`config.mk`:
```
export PLATFORM = asap7
export DESIGN_NAME = reflet_cpu_core_flat
export DESIGN_NICKNAME = d
export VERILOG_FILES = /design/src/rtl/reflet_cpu_core_if.sv /design/src/rtl/reflet_cpu_core.sv /design/src/flat_wrapper.sv
export SDC_FILE = /design/constraint.sdc
export NUM_CORES = 1
export LEC_CHECK = 0
export BUFFER_PORTS_ARGS = -buffer_cell BUFx2_ASAP7_75t_R
export CORE_MARGIN = 2.5
export CORE_UTILIZATION = 58
export CORNER = TC
export DETAILED_ROUTE_END_ITERATION = 10
export PLACE_DENSITY_LB_ADDON = 0.3
export RECOVER_POWER = 100
export SYNTH_ARGS = -nofsm -noshare
export SYNTH_HDL_FRONTEND = slang
export SYNTH_SLANG_ARGS = --single-unit
```
`constraint.sdc`:
```
# times in ps, capacitances in fF
create_clock -name clk -period 630 [get_ports clk]
set_input_delay 94.5 -clock clk [delete_from_list [all_inputs] [get_ports clk]]
set_output_delay 94.5 -clock clk [all_outputs]
set_load 1 [all_outputs]
```
`src/rtl/reflet_cpu_core_if.sv`:
```
// Memory bus between the Reflet core and its synchronous memory.
// Read data is valid the cycle after addr is presented.
interface reflet_cpu_core_if #(
  parameter int unsigned WORDSIZE = 8
);
  logic [WORDSIZE-1:0] addr;
  logic [WORDSIZE-1:0] data_out;
  logic [WORDSIZE-1:0] data_in;
  logic                write_en;

  modport master (
    output addr,
    output data_out,
    output write_en,
    input  data_in
  );

  modport slave (
    input  addr,
    input  data_out,
    input  write_en,
    output data_in
  );
endinterface

```
`src/rtl/reflet_cpu_core.sv`:
```
// Multi-cycle accumulator CPU: FETCH -> EXEC [-> MEM], with a one-cycle INT state
// that pushes PC and vectors to 4*(i+1) for edge-triggered external interrupts.
module reflet_cpu_core #(
  parameter int unsigned WORDSIZE = 8
) (
  input  logic              clk,
  input  logic              reset,
  input  logic              enable,
  reflet_cpu_core_if.master mem,
  input  logic [3:0]        ext_int,
  output logic              quit,
  output logic              debug
);
  localparam int unsigned ShW = $clog2(WORDSIZE);

  typedef logic [WORDSIZE-1:0] word_t;
  typedef enum logic [2:0] {StFetch, StExec, StMem, StInt, StHalt} state_e;

  localparam word_t One = word_t'(1);

  state_e     state_q, state_d;
  word_t      regs_q [16];
  word_t      regs_d [16];
  logic [7:0] instr_q, instr_d;
  logic [3:0] ext_q, pending_q, pending_d, irq_hit, irq_clr;
  logic [1:0] irq_idx;
  logic       in_isr_q, in_isr_d, quit_q, quit_d, debug_q, debug_d;

  word_t      wr, sp, pc, rx, pc_next, addr, data_out;
  logic       write_en;
  logic [7:0] cur;
  logic [3:0] op, x;

  assign wr = regs_q[0];
  assign sp = regs_q[13];
  assign pc = regs_q[14];

  // EXEC decodes straight off the bus; MEM works from the latched copy.
  assign cur = (state_q == StExec) ? mem.data_in[7:0] : instr_q;
  assign op  = cur[7:4];
  assign x   = cur[3:0];
  assign rx  = regs_q[x];

  assign irq_hit = pending_q & regs_q[12][7:4];

  always_comb begin
    irq_idx = 2'd0;
    for (int i = 3; i >= 0; i--) begin
      if (irq_hit[i]) irq_idx = 2'(i);
    end
  end

  always_comb begin
    state_d  = state_q;
    regs_d   = regs_q;
    instr_d  = instr_q;
    in_isr_d = in_isr_q;
    quit_d   = quit_q;
    debug_d  = 1'b0;
    irq_clr  = '0;
    addr     = pc;
    data_out = '0;
    write_en = 1'b0;
    pc_next  = pc + One;

    unique case (state_q)
      StFetch: state_d = (!in_isr_q && |irq_hit) ? StInt : StExec;
      StInt: begin
        addr              = sp - One;
        data_out          = pc;
        write_en          = 1'b1;
        regs_d[13]        = sp - One;
        regs_d[14]        = word_t'({({1'b0, irq_idx} + 3'd1), 2'b00});
        irq_clr[irq_idx]  = 1'b1;
        in_isr_d          = 1'b1;
        state_d           = StFetch;
      end
      StExec: begin
        instr_d = cur;
        state_d = StFetch;
        unique case (op)
          4'h0: begin
            case (x)
              4'h1: if (regs_q[12][0]) pc_next = wr;
              4'h2: begin
                addr       = sp - One;
                data_out   = pc + One;
                write_en   = 1'b1;
                regs_d[13] = sp - One;
                pc_next    = wr;
              end
              4'h3, 4'h5, 4'h6: begin
                addr    = sp;
                pc_next = pc;
                state_d = StMem;
              end
              4'h4: begin
                addr       = sp - One;
                data_out   = wr;
                write_en   = 1'b1;
                regs_d[13] = sp - One;
              end
              4'h7: regs_d[12][0] = ~regs_q[12][0];
              4'h8: debug_d = 1'b1;
              4'h9: begin
                quit_d  = 1'b1;
                pc_next = pc;
                state_d = StHalt;
              end
              default: ;
            endcase
          end
          4'h1: regs_d[0] = word_t'(x);
          4'h2: regs_d[0] = rx;
          4'h3: if (x == 4'he) pc_next = wr; else regs_d[x] = wr;
          4'h4: regs_d[0] = wr + rx;
          4'h5: regs_d[0] = wr - rx;
          4'h6: regs_d[0] = wr & rx;
          4'h7: regs_d[0] = wr | rx;
          4'h8: regs_d[0] = wr ^ rx;
          4'h9: if (x == 4'he) pc_next = ~rx; else regs_d[x] = ~rx;
          4'ha: regs_d[0] = wr << rx[ShW-1:0];
          4'hb: regs_d[0] = wr >> rx[ShW-1:0];
          4'hc: regs_d[12][0] = (wr == rx);
          4'hd: regs_d[12][0] = (wr < rx);
          4'he: begin
            addr     = rx;
            data_out = wr;
            write_en = 1'b1;
          end
          4'hf: begin
            addr    = rx;
            pc_next = pc;
            state_d = StMem;
          end
        endcase
        regs_d[14] = pc_next;
      end
      StMem: begin
        state_d = StFetch;
        if (op == 4'hf) begin
          addr       = rx;
          regs_d[0]  = mem.data_in;
          regs_d[14] = pc + One;
        end else begin
          addr       = sp;
          regs_d[13] = sp + One;
          if (x == 4'h5) begin
            regs_d[0]  = mem.data_in;
            regs_d[14] = pc + One;
          end else begin
            regs_d[14] = mem.data_in;
            if (x == 4'h6) in_isr_d = 1'b0;
          end
        end
      end
      StHalt: ;
      default: state_d = StFetch;
    endcase

    // Frozen: hold everything; in EXEC keep PC on the bus so the instruction stays readable.
    if (!enable) begin
      state_d  = state_q;
      regs_d   = regs_q;
      instr_d  = instr_q;
      in_isr_d = in_isr_q;
      quit_d   = quit_q;
      irq_clr  = '0;
      debug_d  = 1'b0;
      write_en = 1'b0;
      if (state_q == StExec) addr = pc;
    end

    regs_d[15] = '0;
    pending_d  = (pending_q & ~irq_clr) | (ext_int & ~ext_q);
  end

  always_ff @(posedge clk or posedge reset) begin
    if (reset) begin
      state_q   <= StFetch;
      for (int i = 0; i < 16; i++) regs_q[i] <= '0;
      instr_q   <= '0;
      ext_q     <= '0;
      pending_q <= '0;
      in_isr_q  <= 1'b0;
      quit_q    <= 1'b0;
      debug_q   <= 1'b0;
    end else begin
      state_q   <= state_d;
      regs_q    <= regs_d;
      instr_q   <= instr_d;
      ext_q     <= ext_int;
      pending_q <= pending_d;
      in_isr_q  <= in_isr_d;
      quit_q    <= quit_d;
      debug_q   <= debug_d;
    end
  end

  assign mem.addr     = addr;
  assign mem.data_out = data_out;
  assign mem.write_en = write_en;
  assign quit         = quit_q;
  assign debug        = debug_q;
endmodule

```
`src/flat_wrapper.sv`:
```
// flat-port wrapper written by rule: the top's interface ports become plain ports
module reflet_cpu_core_flat 
#(
  parameter int unsigned WORDSIZE = 8
)
  (clk, reset, enable, ext_int, quit, debug, mem_addr, mem_data_out, mem_write_en, mem_data_in);
  reflet_cpu_core_if #(.WORDSIZE(WORDSIZE)) mem_i ();
  input  logic clk;
  input  logic reset;
  input  logic enable;
  input  logic [3:0] ext_int;
  output logic quit;
  output logic debug;
  output wire logic [$bits(mem_i.addr)-1:0] mem_addr;
  output wire logic [$bits(mem_i.data_out)-1:0] mem_data_out;
  output wire logic [$bits(mem_i.write_en)-1:0] mem_write_en;
  input wire logic [$bits(mem_i.data_in)-1:0] mem_data_in;
  assign mem_addr = mem_i.addr;
  assign mem_data_out = mem_i.data_out;
  assign mem_write_en = mem_i.write_en;
  assign mem_i.data_in = mem_data_in;
  reflet_cpu_core #(.WORDSIZE(WORDSIZE)) u_core (.clk(clk), .reset(reset), .enable(enable), .mem(mem_i), .ext_int(ext_int), .quit(quit), .debug(debug));
endmodule
```
* Yosys cells after proc, flatten, opt, wreduce, memory -nomap -nowiden
Index checks and enable logic that the tools add are counted.
** Storage, ports and cells
- Flip-flop bits (word level) :: 142
- Input bits :: 15
- Output and inout port bits :: 19
- Logic and storage cells :: 179
** Operators by class
- Add/subtract/negate cells :: 6
- Magnitude comparators :: 5
- Eq/ne operators :: 44
- Shift-type cells :: 2
- Multiplexer cells :: 61
- Bitwise logic cells :: 13
- Reductions and logical operators :: 25
** Operator list (count)
- 128-bit bitwise mux :: 2
- 128-bit 2-to-1 mux :: 2
- 95-bit one-hot mux with 2 select lines :: 1
- 8-bit 2-to-1 mux :: 16
- 8-bit one-hot mux with 2 select lines :: 6
- 8-bit one-hot mux with 11 select lines :: 1
- 8-bit one-hot mux with 3 select lines :: 3
- 16-bit one-hot mux with 3 select lines :: 1
- 4-bit == test, second input constant :: 11
- 8-bit binary-select mux with 4-bit select :: 1
- 8-bit demux with 4-bit select :: 1
- 4-bit by 3-bit == test with 1-bit output, second input constant :: 8
- 8-bit one-hot mux with 4 select lines :: 1
- 8-bit by 1-bit adder with 8-bit output, second input constant :: 2
- 4-bit by 2-bit == test with 1-bit output, second input constant :: 4
- 4-bit AND :: 3
- 12-bit != test, second input constant :: 1
- 2-bit != test, second input constant :: 6
- 3-bit != test, second input constant :: 4
- 3-bit one-hot mux with 2 select lines :: 2
- 6-bit AND reduction :: 2
- 1-bit 2-to-1 mux :: 11
- 2-bit 2-to-1 mux :: 5
- 5-bit AND reduction :: 2
- other kinds (45) :: 60

* Logic depth before layout (Yosys ltp)
Gate-level depths: netlist of run 1.
- Depth after elaboration :: 14
- Mapped depth :: 21
- Depth with buffers taken out :: 17

* Worst setup path before layout of run 1
No wires, ideal clock.
- Path kind :: input -> register
- Start point :: input port mem_data_in[1]
- End point :: register u_core.regs_q (netlist bit u_core.wr[1])
- Library setup time :: 8.8 ps
- Data arrival time :: 636.3 ps
- Required time :: 621.2 ps
- Slack :: -15.1 ps
- Stages on the path :: 19
- Buffers on the path :: 3
- Cells stage by stage :: INVx1 OR3x1 BUFx3 NAND2x1 AO221x1 AND5x2 AND2x2 BUFx4f BUFx2 FAx1 AND2x2 AO21x1 OA211x2 OA21x2 OA211x2 OAI21x1 OR4x1 OA211x2 AO21x1
** On the way
- Word-level cells in the longest chain between the ends :: 10
- Elaborated cells between the ends (all ways) :: 32
- Classes of those cells :: add/sub: 2; order compare: 2; eq/ne: 5; shift: 2; mux: 14; bitwise: 5; reduce/logical: 2
** RTL lines
- start: declaration :: RTL line flat_wrapper.sv:17 : input wire logic [$bits(mem_i.data_in)-1:0] mem_data_in;
- branches (longest 10 deep; another with 8-bit subtractor)
- end signal: assignment :: RTL line reflet_cpu_core.sv:190 : regs_q <= regs_d;
- end: declaration :: RTL line reflet_cpu_core.sv:22 : word_t regs_q [16];
Several ways; the timed one is not identified. The select of a mux whose other input is x is not followed.
A chain may end at the register's enable or synchronous reset.

* Worst setup path after layout of run 1
- Start point :: register u_core.state_q[2]
- End point :: output port mem_addr[5]
** On the way
- Word-level cells in the longest chain between the ends :: 10
- Elaborated cells between the ends (all ways) :: 25
- Classes of those cells :: eq/ne: 10; mux: 10; bitwise: 1; reduce/logical: 4
** RTL lines
- start: declaration :: RTL line reflet_cpu_core.sv:21 : state_e state_q, state_d;
- start signal: assignment :: RTL line reflet_cpu_core.sv:180 : state_q <= StFetch;
- start signal: assignment :: RTL line reflet_cpu_core.sv:189 : state_q <= state_d;
- 3-bit by 1-bit == test with 1-bit output :: RTL line reflet_cpu_core.sv:39, reflet_cpu_core.sv:66, reflet_cpu_core.sv:171
- 8-bit 2-to-1 mux :: RTL line reflet_cpu_core.sv:39 : assign cur = (state_q == StExec) ? mem.data_in[7:0] : instr_q;
- 4-bit NOT with 5-bit output (implied by the code) :: RTL line reflet_cpu_core.sv:42 : assign rx = regs_q[x];
- 8-bit binary-select mux with 4-bit select :: RTL line reflet_cpu_core.sv:42
- 8-bit 2-to-1 mux (implied by the code) (2 in series) :: RTL line reflet_cpu_core.sv:42
- 8-bit one-hot mux with 2 select lines or 8-bit 2-to-1 mux (tied branches) :: RTL line reflet_cpu_core.sv:81, reflet_cpu_core.sv:141
- 8-bit one-hot mux with 3 select lines :: RTL line reflet_cpu_core.sv:66 : unique case (state_q)
- 8-bit 2-to-1 mux :: RTL line reflet_cpu_core.sv:171 : if (state_q == StExec) addr = pc;
- 8-bit 2-to-1 mux * :: RTL line reflet_cpu_core.sv:162 : if (!enable) begin
- end: declaration :: RTL line flat_wrapper.sv:14 : output wire logic [$bits(mem_i.addr)-1:0] mem_addr;
Every way passes the cells marked *; elsewhere a longest branch is shown, timed or not. The select of a mux whose other input is x is not followed.

==> flow_metrics.env, run 1 <==
export IMPL_outcome="complete, but fails checks"
export IMPL_violations="max-capacitance violations, max-slew violations, negative setup slack"
export IMPL_ys_warn_count=1
export IMPL_path_class="reg -> out"
export IMPL_diodes=0
export IMPL_htree_num_levels=4
export IMPL_rows=65
export IMPL_hp_class="in -> reg"
export IMPL_dieArea_um2=522
export IMPL_insertion_delay_ps=91
export IMPL_combPwrFrac_pct=75.2
export IMPL_drt_total_wl_um=5830
export IMPL_setup_violations=2
export IMPL_layout_nets=1694
export IMPL_synth_fa_ha_area_share_pct=0.931
export IMPL_internal_power_mw=1.52
export IMPL_power_density_nw_per_um2=13700
export IMPL_ctsRootBufferMaster="BUFx4"
export IMPL_clock_sinks=142
export IMPL_hold_buffers=0
export IMPL_yosys_area_share_simple_pct=27.1
export IMPL_cts_tree="done"
export IMPL_fin_crit_sh_pct=100
export IMPL_synth_area_um2=185
export IMPL_syn_inst=1467
export IMPL_max_freq_mhz=1580
export IMPL_p_leak_nw=177
export IMPL_core_area_um2=312
export IMPL_relSlewSlack_pct=-49.0
export IMPL_required_ps=536
export IMPL_numCtsBuffers=17
export IMPL_multiInputGateArea_um2=119
export IMPL_dpl_hpwl_um=4160
export IMPL_ys_seq_area_share_pct=29.1
export IMPL_synth_xor_area_share_pct=2.18
export IMPL_crit_fanout=10
export IMPL_area_growth_pct=12.9
export IMPL_cts_buffer_depth=2
export IMPL_seqCellArea_um2=53.8
export IMPL_via_per_inst=9.37
export IMPL_grt_max_degree=91
export IMPL_fillCellCount=1580
export IMPL_drcViolationCount=0
export IMPL_arrival_ps=538
export IMPL_clkPwrFrac_pct=9.3
export IMPL_cp_slowest_cell="DFFASRHQNx1"
export IMPL_drt_first_iter_violations=559
export IMPL_fin_ws_ps=-2.72
export IMPL_synth_async_reset_ratio_pct=100
export IMPL_slew_viol_final=145
export IMPL_drv_cap=1
export IMPL_path_clk_slew_ps=18
export IMPL_via_count=17100
export IMPL_whs_ps=8.52
export IMPL_first_global_vias=14000
export IMPL_switching_share_pct=47.1
export IMPL_p_total_mw=2.87
export IMPL_crit_path_start_kind="flop"
export IMPL_hold_viol_final=0
export IMPL_synthFlopType="DFFASRHQNx1"
export IMPL_clock_skew_ps=8.48
export IMPL_ys_ff_latch=142
export IMPL_pwr_share_seq_pct=15.4
export IMPL_syn_avg_cell_area_um2=0.126
export IMPL_ant_nets=0
export IMPL_grt_pass1_wl_um=8220
export IMPL_gr_total_overflow=0
export IMPL_p_sw_mw=1.35
export IMPL_cp_end_kind="output pin"
export IMPL_drive_above_1_share_pct=37.6
export IMPL_layout_min_cycle_time_ps=633
export IMPL_grt_total_usage_pct=12.5
export IMPL_die_w_um=22.8
export IMPL_slowest_delay_ps=65
export IMPL_synth_comb_area_leader="compound AO/OA/AOI/OAI gates"
export IMPL_gp_congestion=0.667
export IMPL_pin_count=34
export IMPL_drt_pass1_iter_count=4
export IMPL_max_vdd_ir_drop_mv=5.18
export IMPL_worst_slew_pin_slew_ps=477
export IMPL_start_util_pct=59.3
export IMPL_yosys_cell_types_count=51
export IMPL_rsz0062_at_grt="true"
export IMPL_die_y_um=22.8
export IMPL_path_cells="BUFx3 -> AND2x4 -> BUFx12f -> AO21x1 -> BUFx6f -> NAND2x2 -> BUFx6f -> NAND2x2 -> OAI21x1 -> AND3x1 -> AOI21x1 -> INVx2 -> AO221x1 -> AOI21x1 -> AO21x1 -> OAI21x1 -> BUFx3"
export IMPL_synth_compound_area_share_pct=33.7
export IMPL_post_drt_wl_per_cell_um=3.20
export IMPL_port_buffer_count=33
## metrics by stage
step	cells	setup slack [ps]	TNS [ps]	utilization, %	instance area, um2
final	1820	-2.72	-3.01	66.9	209
after global routing	1820	-14.1	-60.0	66.9	209
after CTS	1768	-4.43	-4.64	64.9	202
after detailed placement	1716	-0.838	-0.838	62.2	194
after global placement	1716	10.7	0	62.2	194
after floorplan	1608	3.39	0	-	191
## cell usage in the layout (no fill, tap or decap), drive strengths merged, types with 37 or more instances in the layout
cell,count
NAND2,166
BUF,193
AND3,110
AO21,141
OA211,37
NOR2,40
INV,82
DFFASRHQN,142
AND2,84
OR3,66
OA21,166
TIEHI,142
## cell families after synthesis
family / after synthesis
fa+ha+maj: 12
flops: 142
buf+inv: 197
compound gates: 539
other cells: 1
xor+xnor: 25
simple gates: 551
## registers in the layout, indices dropped and copies added (netlist names), 3 cells and up
signal / flops
u_core.pc: 8
u_core.wr: 8
u_core.ext_q: 4
u_core.sp: 8
u_core.pending_q: 4
u_core.instr_q: 8
u_core.regs_q: 96
u_core.state_q: 3
## synthesized netlist by cell type, types with 3 or more instances
cell type    instances  share of area [%]
OA211x2             37                2.3
OAI21x1             33                2.1
AND4x1              18               0.99
OA31x2               8               0.95
MAJx2               10               0.71
INVx1               71                1.7
AO32x1              24                1.5
OR4x1               26                1.4
AOI22x1              4               0.32
AO222x2             17                1.6
OA21x2             166                9.2
NAND2x1            164                7.8
OA222x2              4               0.38
DFFASRHQNx1        142                 29
OR5x1               10               0.63
AO211x2              7               0.88
AOI211x1             7               0.66
INVx2                3              0.095
AND3x1             109                5.2
AO221x1             21                1.7
NOR2x1              40                1.9
BUFx3               15               0.71
AOI21x1             19                1.2
XOR2x2               6               0.52
OA33x2              13                1.0
AO21x1             141                6.7
AO22x1               9               0.64
OAI22x1             13                1.0
OA22x2               7               0.55
OR2x2               20               0.95
XNOR2x2             18                1.6
AOI221x1             4               0.44
OR3x1               66                3.1
BUFx2              101                4.0
BUFx6f               5               0.39
AND5x1               3               0.19
AND2x2              84                4.0
NOR3x1               5               0.43
## power groups by stage
stage                     Clock [mW]  Sequential (mW)  Combinational [mW]
after floorplan                    0            0.396                1.69
after global placement             0            0.443                1.94
after detailed placement           0            0.443                1.95
after CTS                      0.267            0.438                2.00
after global routing           0.277            0.444                2.20
final                          0.267            0.443                2.16
## critical path: cells and delay by family, from the launching register on
family	cells	cell delay [ps]
flip-flops	1	65
AO/OA/AOI/OAI	7	148
buffers and inverters	6	142
AND/OR/NAND/NOR	4	86
## per-layer routing
metal	vias up	global-route usage (%)	wire length [um]
M3	2022	25.3	2820
M5	16	4.16	329
M7	-	0	0
M4	339	5.06	1060
M1	5651	-	-
M2	9029	26.0	1610
M6	0	0.116	13
## cell type report
class                      instances  share of cell area (%)
multi-input combinational       1128                    57.1
sequential                       142                    25.8
timing repair buffer             172                    7.85
tie                              142                    2.98
clock buffer                      21                    1.96
tap                              130                    1.82
inverter                          74                    1.65
clock inverter                    11                   0.859
## worst paths after layout
path	start	end	slack, ps	depth (start not counted)
max reg2reg	u_core.state_q[2]	u_core.wr[1]	1	19
max	u_core.state_q[2]	mem_addr[5]	-3	17
max in group asynchronous	reset	u_core.pending_q[3]	174	3
min reg2reg	u_core.quit	u_core.quit	57	1
min	ext_int[0]	u_core.ext_q[0]	9	1
min in group asynchronous	reset	u_core.regs_q[114]	128	2
## what timing repair did
action	CTS	global route
gates cloned	3	5
gates resized for setup	36	41
endpoints found under the setup margin	9	9
pin swaps	5	29
setup buffers	17	48
(Power assumes the default switching activity.)
==> run 2, diff against run 1 <==
ABC_AREA = 1   (was unset)
==> run 2 against run 1 <==
The flow still finishes with violations (max-capacitance violations, max-slew violations, negative setup slack). First-iteration DRC count decreased by 11%. Die area increased by 7.2%. Flip-flop and latch count unchanged. Utilization decreased by 1.6 points. Critical path type is now reg -> reg.
==> flow_metrics.env, run 2 <==
export IMPL_max_freq_mhz=1540
export IMPL_drv_cap=1
export IMPL_crit_path_start_kind="flop"
export IMPL_insertion_delay_ps=94
export IMPL_most_common_layout_cells="NOR2x1 (268), AO21x1 (259), INVx1 (197), OAI21x1 (158), NAND2x1 (147)"
export IMPL_dpl_cell_area_um2=211
export IMPL_dpl_hpwl_um=4660
export IMPL_outcome="complete, but fails checks"
export IMPL_endpoint="u_core.pc[5]"
export IMPL_yosysMostFrequentCell="NOR2x1"
export IMPL_gr_total_overflow=0
export IMPL_synth_async_reset_ratio_pct=100
export IMPL_slew_viol_final=145
export IMPL_drive_above_1_share_pct=18.3
export IMPL_die_w_um=23.7
export IMPL_drcViolationCount=0
export IMPL_hp_class="in -> reg"
export IMPL_pin_count=34
export IMPL_start_util_pct=59.2
export IMPL_violations="max-capacitance violations, max-slew violations, negative setup slack"
export IMPL_ant_nets=0
export IMPL_post_drt_wl_per_cell_um=2.98
export IMPL_rr_startpoint="u_core.state_q[1]"
export IMPL_synth_top_cell_area_share_pct=26.7
export IMPL_top_register="u_core.regs_q"
export IMPL_ys_warn_count=1
export IMPL_syn_inst=1735
export IMPL_yosys_area_top_type="DFFASRHQNx1"
export IMPL_die_y_um=23.7
export IMPL_fin_ws_ps=-18.9
export IMPL_layout_nets=1960
export IMPL_synth_area_um2=202
export IMPL_grt_total_usage_pct=13.1
export IMPL_grt_max_degree=93
export IMPL_core_area_um2=341
export IMPL_ys_ff_latch=142
export IMPL_final_area_um2=223
export IMPL_grt_pass1_wl_um=9070
export IMPL_ctsRootBufferMaster="BUFx4"
export IMPL_drt_first_iter_violations=495
export IMPL_synth_common_cells="NOR2x1 (270), AO21x1 (261), INVx1 (199)"
export IMPL_setup_violations=22
export IMPL_path_class="reg -> reg"
export IMPL_ys_seq_area_share_pct=26.7
export IMPL_dieArea_um2=559
export IMPL_yosys_cell_types_count=40
export IMPL_cts_buffer_depth=2
export IMPL_reg2regPathDepth=18
export IMPL_largest_reg_flops=96
export IMPL_relSlewSlack_pct=-48.7
export IMPL_layout_min_cycle_time_ps=649
export IMPL_cts_tree="done"
export IMPL_required_ps=714
export IMPL_hold_viol_final=0
export IMPL_synthTopCellsByArea="DFFASRHQNx1 (27%), NOR2x1 (12%), AO21x1 (11%), OAI21x1 (9.1%), AOI21x1 (7.6%)"
export IMPL_drt_total_wl_um=6230
export IMPL_drt_pass1_iter_count=4
export IMPL_gp_congestion=0.662
export IMPL_use_m4_pct=5.86
export IMPL_reg2reg_to="u_core.pc[5]"
export IMPL_worst_slew_pin_slew_ps=476
export IMPL_htree_num_levels=4
export IMPL_rsz0062_at_grt="true"
export IMPL_via_count=17600
export IMPL_first_global_vias=15200
export IMPL_area_growth_pct=10.4
export IMPL_syn_avg_cell_area_um2=0.116
export IMPL_cp_end_kind="flop"
export IMPL_via_per_inst=8.43
export IMPL_clock_sinks=142
export IMPL_fin_util_pct=65.3
export IMPL_grt_busiest_layer="M2"
export IMPL_crit_fanout=12
export IMPL_rrSetupSlack_ps=-19
export IMPL_path_clk_slew_ps=16
export IMPL_rows=68
export IMPL_numCtsBuffers=17
export IMPL_arrival_ps=732
export IMPL_use_m2_pct=27.4
export IMPL_synthFlopType="DFFASRHQNx1"
export IMPL_grt_use_m3_pct=26.3
export IMPL_crit_start="u_core.state_q[1]"
export IMPL_clock_skew_ps=9.79
export IMPL_port_buffer_count=33
export IMPL_final_common_cell="NOR2x1"
export IMPL_diodes=0
export IMPL_fin_crit_sh_pct=103
-- run 2: changes by cell type in the layout (fill, tap and decap cells not counted), sizes merged, moves of 32 or more --
cell | previous run | this run
AOI21 | 19 | 132
BUF | 193 | 158
OR3 | 66 | 16
INV | 82 | 219
AND2 | 84 | 46
OAI21 | 33 | 158
OA21 | 166 | 60
NOR2 | 40 | 286
AND3 | 110 | 33
OA211 | 37 | 5
AO21 | 141 | 262
-- run 2: area by class of cell --
type | instances | area (um2)
clock inverters | 10 | 1.36
repair buffers | 137 | 12.5
multi-input cells | 1292 | 131
tie cells | 142 | 6.21
clock buffers | 21 | 4.02
inverters | 211 | 9.61
well taps | 136 | 3.97
fillers | 1755 | 118
flip-flops and latches | 142 | 53.8
-- run 2: metal layers --
layer | vias up | share of wire, % | wire length [um]
M3 | 1999 | 48 | 2990
M1 | 6078 | - | -
M2 | 9232 | 28 | 1760
M4 | 291 | 18 | 1140
M5 | 19 | 5.1 | 317
M6 | 5 | 0.21 | 13
M7 | - | 0.16 | 10
-- run 2: timing repair --
| item | 4_1_cts | 5_1_grt |
|---|---|---|
| resized for setup | 37 | 8 |
| pin swaps | 17 | 5 |
| endpoints found under the setup margin | 11 | 9 |
| hold endpoints to repair | 2 | 0 |
| cloned | 3 | 0 |
| hold buffers | 2 | 0 |
| setup buffers | 42 | 12 |
-- run 2: worst min-delay path by stage --
stage | startpoint | end | depth (start not counted)
finish | ext_int[0] | u_core.ext_q[0] | 1
global route | ext_int[0] | u_core.ext_q[0] | 1
CTS | ext_int[2] | u_core.ext_q[2] | 1
detailed placement | u_core.quit | u_core.quit | 1
global placement | u_core.quit | u_core.quit | 1
floorplan | u_core.quit | u_core.quit | 1
-- run 2: logic make-up (layout without fill, tap and decap cells) --
family	Yosys count	in the layout	share of synthesized area [%]
simple gates	590	590	27.6
other cells	1	142	0.0217
fa+ha+maj	2	2	0.202
flops	142	142	26.7
compound gates	680	681	35.5
xor+xnor	19	19	1.51
buf+inv	301	379	8.51
-- run 2: per-stage QoR --
stage	setup TNS [ps]	hold WS [ps]	std cells	setup WS, ps
finish	-234	6.43	2091	-18.9
global route	-514	1.27	2091	-29.3
CTS	-8.99	0.448	2079	-3.33
detailed placement	0	56.3	2002	0.649
global placement	0	56.0	2002	15.1
floorplan	0	53.8	1876	31.6
-- run 2: critical path, cell delays in order, from the launching register on --
cell,delay [ps]
DFFASRHQNx1,71
NAND2x2,25
NOR2x2,24
OAI21x1,31
BUFx2,39
BUFx3,36
NAND2x2,19
BUFx3,24
BUFx3,23
NOR2x1,59
INVx1,45
NAND2x1,58
AND3x1,41
NAND2x1,27
INVx1,26
NOR2x1,15
OA21x2,25
OA21x2,23
AO21x1,22
Power of run 2 is left out: the tool's default activity adds up to more than one toggle a clock period on the data nets, which glitch-free logic cannot reach.
==> run 3, diff against run 2 <==
CORE_UTILIZATION = 55   (was 58)
==> run 3 against run 2 <==
The run ends with max-slew violations, negative setup slack unresolved. Utilization fell by 3.4 points. Sequential share of layout area shrank 0.11 points. Critical path depth decreased by 2. Register-to-register slack better by 13 ps. Flip-flop and latch count unchanged. Hold slack got worse by 0.56 ps. Clock skew rose by 2.2 ps. Die area grew 4.3%. Final cell count rose by 0.53%.
==> flow_metrics.env, run 3 (synthesis results as in run 2) <==
export IMPL_die_w_um=24.2
export IMPL_area_growth_pct=10.9
export IMPL_hp_class="in -> reg"
export IMPL_slew_viol_final=83
export IMPL_final_common_cell="NOR2x1"
export IMPL_worst_slew_pin_slew_ps=453
export IMPL_dieArea_um2=583
export IMPL_via_per_inst=8.55
export IMPL_pre_cts_ws_ps=-1.12
export IMPL_start_util_pct=55.9
export IMPL_htree_num_levels=4
export IMPL_dpl_hpwl_um=4730
export IMPL_relSlewSlack_pct=-41.5
export IMPL_fillCellCount=1948
export IMPL_crit_family="simple AND/OR/NAND/NOR gates"
export IMPL_clock_sinks=142
export IMPL_top_register="u_core.regs_q"
export IMPL_drv_cap=0
export IMPL_cts_buffer_depth=2
export IMPL_path_class="reg -> out"
export IMPL_die_y_um=24.2
export IMPL_cp_end_kind="output pin"
export IMPL_drt_total_wl_um=6380
export IMPL_ant_nets=0
export IMPL_final_area_um2=224
export IMPL_crit_fanout=8
export IMPL_grt_max_degree=143
export IMPL_post_drt_wl_per_cell_um=3.03
export IMPL_hold_buffers=0
export IMPL_layout_nets=1967
export IMPL_pin_count=34
export IMPL_grt_total_usage_pct=12.7
export IMPL_path_clk_slew_ps=17
export IMPL_cts_tree="done"
export IMPL_layout_min_cycle_time_ps=645
export IMPL_insertion_delay_ps=93
export IMPL_slowest_delay_ps=73
export IMPL_dpl_cell_area_um2=211
export IMPL_grt_pass1_wl_um=9200
export IMPL_path_cells="NAND2x2 -> NOR2x2 -> NAND2x1 -> OAI21x1 -> BUFx6f -> INVx5 -> NOR2x2 -> BUFx6f -> AND2x4 -> OR3x1 -> AND2x2 -> AO21x2 -> AO22x1 -> AO21x1 -> AO22x1 -> BUFx3"
export IMPL_clock_skew_ps=12.0
export IMPL_rows=70
export IMPL_diodes=0
export IMPL_arrival_ps=551
export IMPL_port_buffer_count=33
export IMPL_rsz0062_at_grt="true"
export IMPL_fin_crit_sh_pct=102
export IMPL_drive_above_1_share_pct=18.7
export IMPL_crit_path_start_kind="flop"
export IMPL_max_freq_mhz=1550
export IMPL_violations="max-slew violations, negative setup slack"
export IMPL_gr_total_overflow=0
export IMPL_numCtsBuffers=17
export IMPL_drcViolationCount=0
export IMPL_drt_first_iter_violations=451
export IMPL_drt_pass1_iter_count=4
export IMPL_gp_congestion=0.675
export IMPL_via_count=18000
export IMPL_core_area_um2=361
export IMPL_outcome="complete, but fails checks"
export IMPL_hold_viol_final=0
export IMPL_ctsRootBufferMaster="BUFx4"
export IMPL_rrSetupSlack_ps=-6
export IMPL_most_common_layout_cells="NOR2x1 (267), AO21x1 (258), INVx1 (195), OAI21x1 (158), NAND2x1 (149)"
export IMPL_path_buf_inv=4
export IMPL_required_ps=536
export IMPL_first_global_vias=15200
export IMPL_cp_slowest_cell="DFFASRHQNx1"
export IMPL_largest_reg_flops=96
export IMPL_fin_ws_ps=-15.1
export IMPL_setup_violations=15
## run 3: changes by cell type in the layout (fill, tap and decap cells not counted), moves of 2 or more
cell     change
BUFx3        +7
BUFx2        -6
NOR2x2       +3
BUFx10       -2
BUFx6f       +2
INVx1        -2
INVx3        +2
NAND2x1      +2
## run 3: metal layers
| metal | track usage [%] | vias to the layer above | routed length (um) |
|---|---|---|---|
| M2 | 27.2 | 9594 | 1860 |
| M1 | - | 6094 | - |
| M5 | 3.63 | 16 | 286 |
| M4 | 4.80 | 285 | 1120 |
| M3 | 26.0 | 1979 | 3110 |
| M7 | 0 | - | 0 |
| M6 | 0 | 2 | 7 |
## run 3: cell type report
| cell class | instances | area, um2 | share of cell area [%] |
|---|---|---|---|
| inverters | 211 | 9.65 | 4.31 |
| well taps | 140 | 4.08 | 1.82 |
| flip-flops and latches | 142 | 53.8 | 24.0 |
| repair buffers | 142 | 13.4 | 5.99 |
| clock buffers | 20 | 3.72 | 1.66 |
| tie cells | 142 | 6.21 | 2.77 |
| multi-input cells | 1294 | 132 | 58.8 |
| clock inverters | 11 | 1.24 | 0.554 |
## run 3: worst paths after layout
path                       cells past startpoint           endpoint         startpoint
hold reg to reg                                1        u_core.quit        u_core.quit
min in group asynchronous                      3  u_core.regs_q[63]              reset
setup reg to reg                              18       u_core.wr[3]  u_core.state_q[2]
max in group asynchronous                      4       u_core.sp[1]              reset
hold / removal                                 1    u_core.ext_q[1]         ext_int[1]
setup / recovery                              16        mem_addr[1]  u_core.state_q[2]
## run 3: timing repair
| action | in CTS | in global routing |
|---|---|---|
| cloned | 4 | 0 |
| resized for setup | 38 | 13 |
| pin swaps | 10 | 12 |
| endpoints found under the setup margin | 12 | 15 |
| setup buffers | 42 | 16 |
## run 3: metrics by stage
step | instances | hold slack (ps) | setup TNS (ps) | utilization [%]
CTS | 2085 | 4.66 | -52.1 | 61.4
finish | 2102 | 5.88 | -107 | 62.0
detailed placement | 2008 | 57.3 | -1.94 | 58.5
global route | 2102 | 4.15 | -221 | 62.0
floorplan | 1876 | 53.8 | 0 | -
global placement | 2008 | 56.1 | 0 | 58.5
Power of run 3 is left out for the same reason.
